**src/rtl/traffic_display.sv**
```systemverilog
// traffic_display: display-side consumer of the traffic controller.
// The converter turns main/country remaining seconds into BCD one bit per clock
// (double dabble, main road first). The result drives a time-multiplexed 4-digit
// 7-segment display, with yellow-phase blinking and an illegal-lamp flag.
//
// state  | meaning
// -------+-----------------------------------------------------------
// IDLE   | watch count/count_c against the last converted values
// CONV_M | 8 shift-add iterations on the latched main-road value
// CONV_C | 8 shift-add iterations on the latched country-road value
module traffic_display #(
    parameter int unsigned SCAN_DIV  = 1000,
    parameter int unsigned BLINK_DIV = 50000
) (
    input  logic       clk,
    input  logic       set_n,
    input  logic [7:0] count,
    input  logic [7:0] count_c,
    input  logic       mr,
    input  logic       my,
    input  logic       mg,
    input  logic       cr,
    input  logic       cy,
    input  logic       cg,
    output logic [6:0] seg,
    output logic [3:0] dig_n,
    output logic       lamp_err
);

    localparam int SCAN_W  = $clog2(SCAN_DIV);
    localparam int BLINK_W = $clog2(BLINK_DIV);

    typedef enum logic [1:0] {IDLE, CONV_M, CONV_C} state_t;

    state_t               state_q, state_d;
    logic [7:0]           src_m_q, src_m_d, src_c_q, src_c_d;
    logic [19:0]          sh_q, sh_d;
    logic [2:0]           it_q, it_d;
    // BCD register layout: {dash, tens[3:0], ones[3:0]}
    logic [8:0]           bcd_m_q, bcd_m_d, bcd_c_q, bcd_c_d;
    logic [SCAN_W-1:0]    scan_cnt_q, scan_cnt_d;
    logic [1:0]           idx_q, idx_d;
    logic                 scan_on_q, scan_on_d;
    logic [BLINK_W-1:0]   blink_cnt_q, blink_cnt_d;
    logic                 phase_q, phase_d;
    logic [6:0]           seg_q, seg_d;
    logic [3:0]           dig_n_q, dig_n_d;
    logic                 lamp_err_q, lamp_err_d;

    logic [19:0]          adj, shifted;
    logic [8:0]           conv_res, bcd_sel;
    logic                 scan_wrap, blink_wrap, blink_now;
    logic [6:0]           code;

    function automatic logic [6:0] seg7(input logic [3:0] d);
        case (d)
            4'd0: seg7 = 7'h3F;
            4'd1: seg7 = 7'h06;
            4'd2: seg7 = 7'h5B;
            4'd3: seg7 = 7'h4F;
            4'd4: seg7 = 7'h66;
            4'd5: seg7 = 7'h6D;
            4'd6: seg7 = 7'h7D;
            4'd7: seg7 = 7'h07;
            4'd8: seg7 = 7'h7F;
            4'd9: seg7 = 7'h6F;
            default: seg7 = 7'h00;
        endcase
    endfunction

    function automatic logic onehot3(input logic [2:0] v);
        onehot3 = (v == 3'b001) || (v == 3'b010) || (v == 3'b100);
    endfunction

    // State and all datapath registers; reset abandons any conversion in flight
    always_ff @(posedge clk or negedge set_n) begin
        if (!set_n) begin
            state_q     <= IDLE;
            src_m_q     <= '0;
            src_c_q     <= '0;
            sh_q        <= '0;
            it_q        <= '0;
            bcd_m_q     <= '0;
            bcd_c_q     <= '0;
            scan_cnt_q  <= '0;
            idx_q       <= '0;
            scan_on_q   <= 1'b0;
            blink_cnt_q <= '0;
            phase_q     <= 1'b0;
            seg_q       <= '0;
            dig_n_q     <= 4'b1111;
            lamp_err_q  <= 1'b0;
        end else begin
            state_q     <= state_d;
            src_m_q     <= src_m_d;
            src_c_q     <= src_c_d;
            sh_q        <= sh_d;
            it_q        <= it_d;
            bcd_m_q     <= bcd_m_d;
            bcd_c_q     <= bcd_c_d;
            scan_cnt_q  <= scan_cnt_d;
            idx_q       <= idx_d;
            scan_on_q   <= scan_on_d;
            blink_cnt_q <= blink_cnt_d;
            phase_q     <= phase_d;
            seg_q       <= seg_d;
            dig_n_q     <= dig_n_d;
            lamp_err_q  <= lamp_err_d;
        end
    end

    // Next-state: main road wins when both values differ from their last conversion
    always_comb begin
        state_d = state_q;
        case (state_q)
            IDLE: begin
                if (count != src_m_q)        state_d = CONV_M;
                else if (count_c != src_c_q) state_d = CONV_C;
            end
            CONV_M, CONV_C: begin
                if (it_q == 3'd7) state_d = IDLE;
            end
            default: state_d = IDLE;
        endcase
    end

    // Converter datapath: latch source, then adjust-and-shift; hundreds != 0 means dash
    always_comb begin
        src_m_d = src_m_q;
        src_c_d = src_c_q;
        sh_d    = sh_q;
        it_d    = it_q;
        bcd_m_d = bcd_m_q;
        bcd_c_d = bcd_c_q;
        adj     = sh_q;
        if (sh_q[11:8] >= 4'd5)  adj[11:8]  = sh_q[11:8] + 4'd3;
        if (sh_q[15:12] >= 4'd5) adj[15:12] = sh_q[15:12] + 4'd3;
        shifted  = adj << 1;
        conv_res = {(shifted[19:16] != 4'd0), shifted[15:8]};
        case (state_q)
            IDLE: begin
                it_d = 3'd0;
                if (count != src_m_q) begin
                    src_m_d = count;
                    sh_d    = {12'd0, count};
                end else if (count_c != src_c_q) begin
                    src_c_d = count_c;
                    sh_d    = {12'd0, count_c};
                end
            end
            CONV_M: begin
                sh_d = shifted;
                it_d = it_q + 3'd1;
                if (it_q == 3'd7) bcd_m_d = conv_res;
            end
            CONV_C: begin
                sh_d = shifted;
                it_d = it_q + 3'd1;
                if (it_q == 3'd7) bcd_c_d = conv_res;
            end
            default: ;
        endcase
    end

    // Scan, blink and segment select; seg is computed for the next index so it
    // changes on the same edge as dig_n
    always_comb begin
        scan_wrap   = (scan_cnt_q == SCAN_W'(SCAN_DIV - 1));
        scan_cnt_d  = scan_wrap ? '0 : scan_cnt_q + SCAN_W'(1);
        idx_d       = scan_wrap ? idx_q + 2'd1 : idx_q;
        scan_on_d   = scan_on_q | scan_wrap;
        blink_wrap  = (blink_cnt_q == BLINK_W'(BLINK_DIV - 1));
        blink_cnt_d = blink_wrap ? '0 : blink_cnt_q + BLINK_W'(1);
        phase_d     = blink_wrap ? ~phase_q : phase_q;
        dig_n_d     = scan_on_d ? ~(4'b0001 << idx_d) : 4'b1111;

        bcd_sel   = idx_d[1] ? bcd_c_q : bcd_m_q;
        blink_now = phase_d & (idx_d[1] ? cy : my);
        if (bcd_sel[8])
            code = 7'h40;
        else if (bcd_sel[7:0] == 8'd0)
            code = 7'h00;
        else if (!idx_d[0])
            code = (bcd_sel[7:4] == 4'd0) ? 7'h00 : seg7(bcd_sel[7:4]);
        else
            code = seg7(bcd_sel[3:0]);
        seg_d = (!scan_on_d || blink_now) ? 7'h00 : code;

        lamp_err_d = !onehot3({mr, my, mg}) || !onehot3({cr, cy, cg}) || (mg && cg);
    end

    assign seg      = seg_q;
    assign dig_n    = dig_n_q;
    assign lamp_err = lamp_err_q;

endmodule
```
**config.mk**
```make
export PLATFORM = asap7
export DESIGN_NAME = traffic_display
export DESIGN_NICKNAME = d
export VERILOG_FILES = /design/src/rtl/traffic_display.sv
export SDC_FILE = /design/constraint.sdc
export NUM_CORES = 1
export LEC_CHECK = 0
export BUFFER_PORTS_ARGS = -buffer_cell BUFx2_ASAP7_75t_R
export CORE_ASPECT_RATIO = 0.6
export CORE_UTILIZATION = 51
export CORNER = TC
export DETAILED_ROUTE_END_ITERATION = 16
export GPL_ROUTABILITY_DRIVEN = 0
export GPL_TIMING_DRIVEN = 1
export MAX_ROUTING_LAYER = M5
export PLACE_DENSITY_LB_ADDON = 0.2
export SLEW_MARGIN = 15
export SYNTH_ARGS = -nofsm -noshare
export SYNTH_HDL_FRONTEND = slang
export SYNTH_SLANG_ARGS = --single-unit
```
**constraint.sdc**
```tcl
# times in ps, capacitances in fF
create_clock -name clk -period 450 [get_ports clk]
set_input_delay 90 -clock clk [delete_from_list [all_inputs] [get_ports clk]]
set_output_delay 90 -clock clk [all_outputs]
set_load 5 [all_outputs]
```
==> qor.csv, run 1 <==
stage,metric,value,unit
logic_synthesis,synth_warnings,1,
floorplanning,die-area,232,um2
timing,fin_crit,429,ps
power,power.leakage,68.8,nW
run,cap_violations,0,
cts,cts.sinks,100,
cts,cts_post_setup_buffers_inserted,0,
timing,fin_setup_tns,0,ps
cts,clockBufferDepth,2,
global_route,grt_pass1_wl,2.64,mm
logic_synthesis,netlist_area,88.4,um2
setup_path,cp_max_fo,34,
setup_path,critical_path_class,reg -> reg,
cts,cts_tree,done,
timing,setup_viol,0,
routing,wl_m3,705,um
floorplanning,die_h,12.2,um
logic_synthesis,synthArstFlopShare,100,%
cts,hold_buffers,0,
logic_synthesis,synthSimpleGateAreaFrac,24.3,%
logic_synthesis,synth_ff_type,DFFASRHQNx1,
timing,fmax,2330,MHz
timing,hold_viol_final,0,
routing,drc_errors,0,
cells_and_area,layout_common_cells,"DFFASRHQNx1 (100), TIEHIx1 (100), INVx1 (59), NAND2x1 (58), AND2x2 (39)",
cts,clockRootBuffer,BUFx4,
place,io_buffers,35,
global_route,grt_start_max_net_pins,54,
logic_synthesis,synth_compound_area_share,19.9,%
logic_synthesis,synthXorXnorAreaFrac,7.08,%
routing,drtAntennaViolNets,0,
place,hpwl,1.19,mm
floorplanning,fp.coreArea,169,um2
logic_synthesis,ys_seq_elements,100,
logic_synthesis,yosysSeqAreaShare,42.9,%
cells_and_area,drive_gt1_share,28.5,%
routing,vias,5894,
global_route,grt_pass1_vias,5349,
routing,wl_m2,674,um
routing,wl_m4,192,um
timing,fin_worst_skew,5.99,ps
cts,cts_resized,0,
logic_synthesis,synth_cell_types,37,
floorplanning,die_w,19.0,um
logic_synthesis,synthCells,610,
power,total_power,927,uW
routing,avgViaCountPerCell,7.27,
routing,dr.first_iter.drc_count,138,
logic_synthesis,synth_area_per_cell,0.145,um2
routing,wl_per_cell,1.97,um
power,peakVddDrop,2550,uV
setup_path,crit_path_end_kind,flip-flop,
timing,slew_headroom,45.1,%
timing,worst_slew_pin_slew,176,ps
hold_path,holdCritPathClass,in -> async,
cts,path_clk_slew,33,ps
floorplanning,start_util,52.2,%
cts,numCtsBuffers,9,
floorplanning,ios,36,
cts,htree_levels,3,
cells_and_area,diodes,0,
global_route,track_usage,11.3,%
timing,period_share,95.3,%
logic_synthesis,synth_fa_ha_area_share,0,%
routing,wirelength,1.60,mm
global_route,gr-total-overflow,0,
setup_path,arrival,482,ps
routing,drtPass1Iterations,4,
timing,maxSlewViolCount,0,
floorplanning,rows,37,
setup_path,worstSetupStartpointType,flip-flop,
logic_synthesis,synth_comb_area_leader,simple AND/OR/NAND/NOR gates,
power,p_per_area,9480,nW/um2
cells_and_area,layout.nets,756,
cells_and_area,syn2layout_area_growth,10.6,%
run_status,status,completed,
cts,clock_latency,69,ps
timing,rsz0062_at_grt,no,
setup_path,required,503,ps
-- final timing paths --
path | start | endpoint | slack (ps) | cells after the start
hold reg to reg | sh_q[18] | sh_q[18] | 56 | 1
hold / removal | set_n | seg[1] | 40 | 1
setup reg to reg | scan_cnt_q[0] | seg[1] | 21 | 8
max in group asynchronous | set_n | sh_q[0] | 290 | 2
setup / recovery | scan_cnt_q[0] | seg[1] | 21 | 8
min in group clk | count_c[6] | src_c_q[6] | 42 | 2
-- worst max-delay path: stages (launching register included) --
cell and delay [ps]:
DFFASRHQNx1 79, OR3x1 44, OR5x1 53, BUFx6f 33, OR4x2 67, AND2x2 35, AOI21x1 23, AND3x1 38
OA211x2 30
-- logic make-up (layout without fill, tap and decap cells) --
logic type	after synthesis	in the layout
simple gates	232	232
flops	100	100
xor+xnor	39	39
other cells	1	100
buf+inv	89	117
compound gates	149	149
-- report_power, final --
group | switching (mW) | internal, mW
logic | 0.206 | 0.228
registers | 0.0639 | 0.282
clock network | 0.0995 | 0.0465
-- flip-flops by register name, summed over array words and instances, names as in the netlist, 2 cells and up --
name,count
scan_cnt_q,10
it_q,3
blink_cnt_q,16
src_m_q,8
state_q,2
bcd_m_q,9
bcd_c_q,9
sh_q,19
dig_n,4
idx_q,2
seg,7
src_c_q,8
-- through the flow --
step	worst slack [ps]	util (%)	hold slack, ps	area [um2]	instances
final	21.4	57.7	40.4	97.8	811
after CTS	27.3	57.7	40.2	97.8	811
after global placement	41.0	56.5	56.2	95.7	795
after floorplan	67.6	-	55.1	92.7	709
after detailed placement	33.1	56.5	57.9	95.7	795
after global routing	9.93	57.7	38.2	97.8	811
-- cells in the mapped netlist (all sizes together) (2+ instances only) --
cell         n  area (um2)
AND2        39        3.41
AO21        38        3.32
OAI21       12        1.40
XNOR2       10        1.60
OAI22       18        2.62
OA211       21        2.45
BUF         29        2.45
AND3        31        2.73
OR3         30        2.64
AOI21       15        1.75
AND4         8       0.816
NOR2        25        2.19
AO211        7        1.63
OR4         19        1.95
NAND3        6        1.09
AOI221       2       0.408
OR2         10       0.875
DFFASRHQN  100        37.9
INV         60        2.65
OA21        31        3.16
XOR2        29        4.65
NAND2       58        5.07
OR5          5       0.583
-- final cells by class --
type | instances | area, um2
inverters | 60 | 2.65
well taps | 74 | 2.16
clock inverters | 7 | 1.15
fillers | 864 | 71.6
clock buffers | 9 | 0.919
tie cells | 100 | 4.37
flip-flops and latches | 100 | 37.9
repair buffers | 41 | 3.27
multi-input cells | 420 | 45.3
-- layer usage --
layer | share of wire [%] | global-route usage [%]
M3 | 44 | 15.4
M4 | 12 | 3.24
M7 | 0 | -
M6 | 0 | -
M2 | 42 | 22.7
M5 | 1.4 | 1.57
Power figures use the tool's default switching activity.
==> run 2, diff against run 1 <==
==> constraint.sdc (replaced) <==
# times in ps, capacitances in fF
create_clock -name clk -period 450 [get_ports clk]
set_input_delay 22.5 -clock clk [delete_from_list [all_inputs] [get_ports clk]]
set_output_delay 22.5 -clock clk [all_outputs]
set_load 5 [all_outputs]
==> run 2 against run 1 <==
Against the previous run:
- utilization grew 1.6 points
- die area is the same
- sequential cell count is the same
- total power increased by 0.38%
- largest cell class unchanged
==> qor.csv, run 2 (same netlist as run 1, synthesis figures left out) <==
stage,metric,value,unit
run_status,status,completed,
cts,path_clk_slew,31,ps
routing,vias,6104,
timing,slew_headroom,48.8,%
setup_path,critical_path_class,reg -> reg,
cts,clockRootBuffer,BUFx4,
floorplanning,die_w,19.0,um
cells_and_area,regMostFlops,sh_q,
cts,cts_tree,done,
timing,maxSlewViolCount,0,
hold_path,holdCritPathClass,in -> reg,
cts,clock_latency,68,ps
cells_and_area,largest_reg_flops,19,
routing,wl_m3,701,um
timing,fin_crit,422,ps
place,io_buffers,35,
setup_path,crit_path_end_kind,flip-flop,
global_route,grt_pass1_wl,2.64,mm
cells_and_area,diodes,0,
timing,hold_viol_final,0,
cts,numCtsBuffers,9,
power,peakVddDrop,2740,uV
cells_and_area,layout_common_cells,"DFFASRHQNx1 (100), TIEHIx1 (100), BUFx2 (71), INVx1 (59), NAND2x1 (58)",
power,power.leakage,72.1,nW
timing,rsz0062_at_grt,no,
timing,setup_viol,0,
timing,worst_slew_pin_slew,164,ps
setup_path,arrival,473,ps
routing,avgViaCountPerCell,7.19,
cells_and_area,syn2layout_area_growth,13.7,%
timing,fmax,2370,MHz
cells_and_area,layout.nets,794,
routing,drtPass1Iterations,4,
setup_path,cp_max_fo,34,
routing,wl_m2,710,um
cells_and_area,drive_gt1_share,32.0,%
timing,period_share,93.9,%
routing,top_layer,M5,
floorplanning,rows,37,
timing,fin_setup_tns,0,ps
setup_path,required,500,ps
routing,dr.first_iter.drc_count,160,
timing,fin_worst_skew,5.76,ps
run,cap_violations,0,
routing,drtAntennaViolNets,0,
setup_path,worstSetupStartpointType,flip-flop,
global_route,track_usage,11.3,%
routing,wl_per_cell,1.87,um
cts,clockBufferDepth,2,
global_route,grt_pass1_vias,5397,
floorplanning,die-area,232,um2
cells_and_area,num-fill-cells,900,
routing,wl_m4,148,um
cts,cts_post_setup_buffers_inserted,0,
cells_and_area,reg.largest.list,"sh_q: 19 flops, blink_cnt_q: 16 flops, scan_cnt_q: 10 flops",
floorplanning,die_h,12.2,um
cts,cts.sinks,100,
global_route,gr-total-overflow,0,
global_route,grt_start_max_net_pins,71,
floorplanning,ios,36,
setup_path,ff2ff_setup_slack,28,ps
cts,htree_levels,3,
power,p_per_area,9260,nW/um2
floorplanning,start_util,52.2,%
cells_and_area,utilization,59.3,%
place,hpwl,1.16,mm
routing,drc_errors,0,
cts,cts_resized,0,
floorplanning,fp.coreArea,169,um2
routing,wirelength,1.59,mm
[run 2: stage by stage]
stage	area (um2)	instances	total power, mW	worst slack [ps]	hold slack [ps]
2_1_floorplan	92.7	709	0.733	67.6	-4.17
3_3_place_gp	95.6	795	0.777	42.4	52.3
3_5_place_dp	95.6	795	0.783	37.0	52.5
4_1_cts	99.7	844	0.930	30.7	0.524
5_1_grt	101	849	0.967	16.8	2.62
6_report	101	849	0.930	27.5	5.72
[run 2: area by class of cell]
type,count,area [um2],share of cell area [%]
inverter,60,2.65,2.64
multi-input combinational,420,45.3,45.1
clock inverter,5,0.423,0.421
clock buffer,11,1.20,1.19
tie,100,4.37,4.35
timing repair buffer,79,6.47,6.44
tap,74,2.16,2.15
sequential,100,37.9,37.7
[run 2: worst paths after layout]
kind,startpoint,endpoint,cells past startpoint
worst min-delay path,count_c[0],src_c_q[0],5
worst min register to register,sh_q[18],sh_q[18],1
max in group asynchronous,set_n,src_c_q[1],7
worst max register to register,scan_cnt_q[0],seg[5],8
min in group asynchronous,set_n,seg[5],5
worst max-delay path,scan_cnt_q[0],seg[5],8
[run 2: layer usage]
layer	up-vias	global-route usage (%)
M1	2305	-
M2	3451	23.6
M3	314	15.1
M4	34	2.53
M5	0	1.71
M6	0	-
M7	-	-
[run 2: timing repair]
item	4_1_cts	5_1_grt
hold endpoints to repair	54	34
setup endpoints to repair	0	0
hold buffers	33	3
[run 2: critical path: stages (launching register included)]
cell and delay [ps]:
DFFASRHQNx1 78, OR3x1 44, OR5x1 53, BUFx6f 33, OR4x2 66, AND2x2 36
AOI21x1 23, AND3x1 37, OA211x2 30
[run 2: power by group]
| part | switching (mW) | internal, mW |
|---|---|---|
| registers | 0.0638 | 0.282 |
| clock network | 0.0905 | 0.0531 |
| logic | 0.207 | 0.234 |
==> run 3, diff against run 2 <==
Clock period 450 ps to 410 ps, I/O delays scaled along.
==> run 3 against run 2 <==
Against the previous run:
- global-route usage about the same
- clock power increased by 17%
- setup slack worse by 15 ps
- utilization rose by 0.54 points
- maximum frequency up 6.3%
- largest cell class unchanged
- largest power group unchanged
==> qor.csv, run 3 (same netlist as run 1, synthesis figures left out) <==
stage,metric,value,unit
cts,numCtsBuffers,9,
cts,cts.sinks,100,
floorplanning,fp.coreArea,169,um2
timing,rsz0062_at_grt,no,
place,placed_area,96.2,um2
routing,wl_m2,706,um
power,peakVddDrop,2890,uV
timing,fmax,2510,MHz
timing,timing.hold.ws,2.06,ps
place,io_buffers,35,
floorplanning,die-area,232,um2
cells_and_area,layout.nets,803,
setup_path,cp_common_cell,OR5x1,
routing,dr.first_iter.drc_count,145,
global_route,gr-total-overflow,0,
timing,worst_slew_pin_slew,157,ps
cells_and_area,largest_reg_flops,19,
power,power.leakage,73.5,nW
cells_and_area,syn2layout_area_growth,14.8,%
timing,fin_setup_tns,0,ps
routing,drtAntennaViolNets,0,
timing,period_share,97.0,%
cells_and_area,regMostFlops,sh_q,
place,hpwl,1.16,mm
timing,hold_viol_final,0,
setup_path,slowest_delay,69,ps
floorplanning,start_util,52.2,%
setup_path,cp_max_fo,29,
routing,wirelength,1.60,mm
global_route,grt_start_max_net_pins,44,
global_route,grt_pass1_wl,2.65,mm
setup_path,arrival,460,ps
power,p_int,625,uW
power,comb_power_share,46.8,%
run_status,status,completed,
global_route,track_usage,11.4,%
cts,htree_levels,3,
power,p_per_area,10200,nW/um2
cells_and_area,final_cell_area,101,um2
floorplanning,rows,37,
floorplanning,die_h,12.2,um
place,pre_cts_slack,10.5,ps
run,cap_violations,0,
routing,avgViaCountPerCell,7.14,
cells_and_area,layout_common_cells,"DFFASRHQNx1 (100), TIEHIx1 (100), BUFx2 (72), INVx1 (59), NAND2x1 (58)",
setup_path,worstPathCellList,"OR3x1, OR5x1, BUFx6f, OR5x1, AND3x1, OR5x1, AND3x1, OA211x2",
floorplanning,die_w,19.0,um
cts,cts_resized,0,
setup_path,critical_path_class,reg -> reg,
floorplanning,ios,36,
timing,setup_ws,12.4,ps
setup_path,required,472,ps
timing,setup_viol,0,
power,p_clk_share,16.4,%
cts,path_clk_slew,32,ps
routing,vias,6128,
cts,cts_tree,done,
power,switching_power,406,uW
setup_path,crit_family,simple AND/OR/NAND/NOR gates,
routing,wl_m4,167,um
cells_and_area,drive_gt1_share,32.8,%
routing,wl_per_cell,1.87,um
power,switching_share,39.4,%
hold_path,holdCritPathClass,in -> async,
timing,maxSlewViolCount,0,
setup_path,crit_slowest_cell,DFFASRHQNx1,
timing,fin_worst_skew,5.91,ps
global_route,grt_pass1_vias,5440,
cells_and_area,utilization,59.9,%
routing,drtPass1Iterations,3,
timing,slew_headroom,50.8,%
setup_path,worstSetupStartpointType,flip-flop,
cells_and_area,diodes,0,
setup_path,path_buf_inv,1,
cts,clockBufferDepth,2,
cts,clock_latency,69,ps
setup_path,crit_path_end_kind,flip-flop,
timing,fin_crit,398,ps
routing,wl_m3,703,um
cells_and_area,reg.largest.list,"sh_q: 19 flops, blink_cnt_q: 16 flops, scan_cnt_q: 10 flops",
power,seqPwrFrac,36.8,%
cts,clockRootBuffer,BUFx4,
routing,drc_errors,0,
-- run 3: what timing repair did --
item	4_1_cts	5_1_grt
endpoints found under the setup margin	0	5
hold endpoints to repair	70	0
hold buffers	38	0
setup buffers	0	3
-- run 3: final timing paths --
path	start	end	slack [ps]	cells after the start
max	scan_cnt_q[2]	seg[2]	12	8
min	set_n	bcd_m_q[3]	2	4
max reg2reg	scan_cnt_q[2]	seg[2]	12	8
min reg2reg	sh_q[18]	sh_q[18]	57	1
max in group asynchronous	set_n	scan_cnt_q[1]	293	5
min in group clk	count[5]	src_m_q[5]	7	4
-- run 3: metal layers --
metal	GRT usage [%]	up-vias	part of all wire, %
M7	-	-	0
M6	-	0	0
M5	1.58	0	1.7
M4	2.85	31	10
M3	15.3	317	44
M2	23.3	3457	44
M1	-	2323	-
-- run 3: final cells by class --
class                   count  area [um2]
well taps                  74        2.16
clock buffers              10        1.12
multi-input cells         420        45.3
clock inverters             6        1.06
fillers                   899        68.0
flip-flops and latches    100        37.9
repair buffers             88        6.82
tie cells                 100        4.37
inverters                  60        2.65
-- run 3: power groups by stage --
stage,combinational (mW),clock [mW],sequential (mW)
after floorplan,0.431,0,0.374
after global placement,0.468,0,0.385
final,0.483,0.169,0.379
after global routing,0.506,0.181,0.384
after CTS,0.481,0.171,0.379
after detailed placement,0.473,0,0.387
-- run 3: per-stage QoR --
step | instances | total power, mW
2_1_floorplan | 709 | 0.805
3_3_place_gp | 801 | 0.854
3_5_place_dp | 801 | 0.860
4_1_cts | 855 | 1.03
5_1_grt | 858 | 1.07
6_report | 858 | 1.03
-- run 3: worst reg2reg max path, stage delays in order, from the launching register on --
cell,delay (ps)
DFFASRHQNx1,69
OR3x1,40
OR5x1,52
BUFx6f,31
OR5x1,59
AND3x1,19
OR5x1,54
AND3x1,28
OA211x2,41
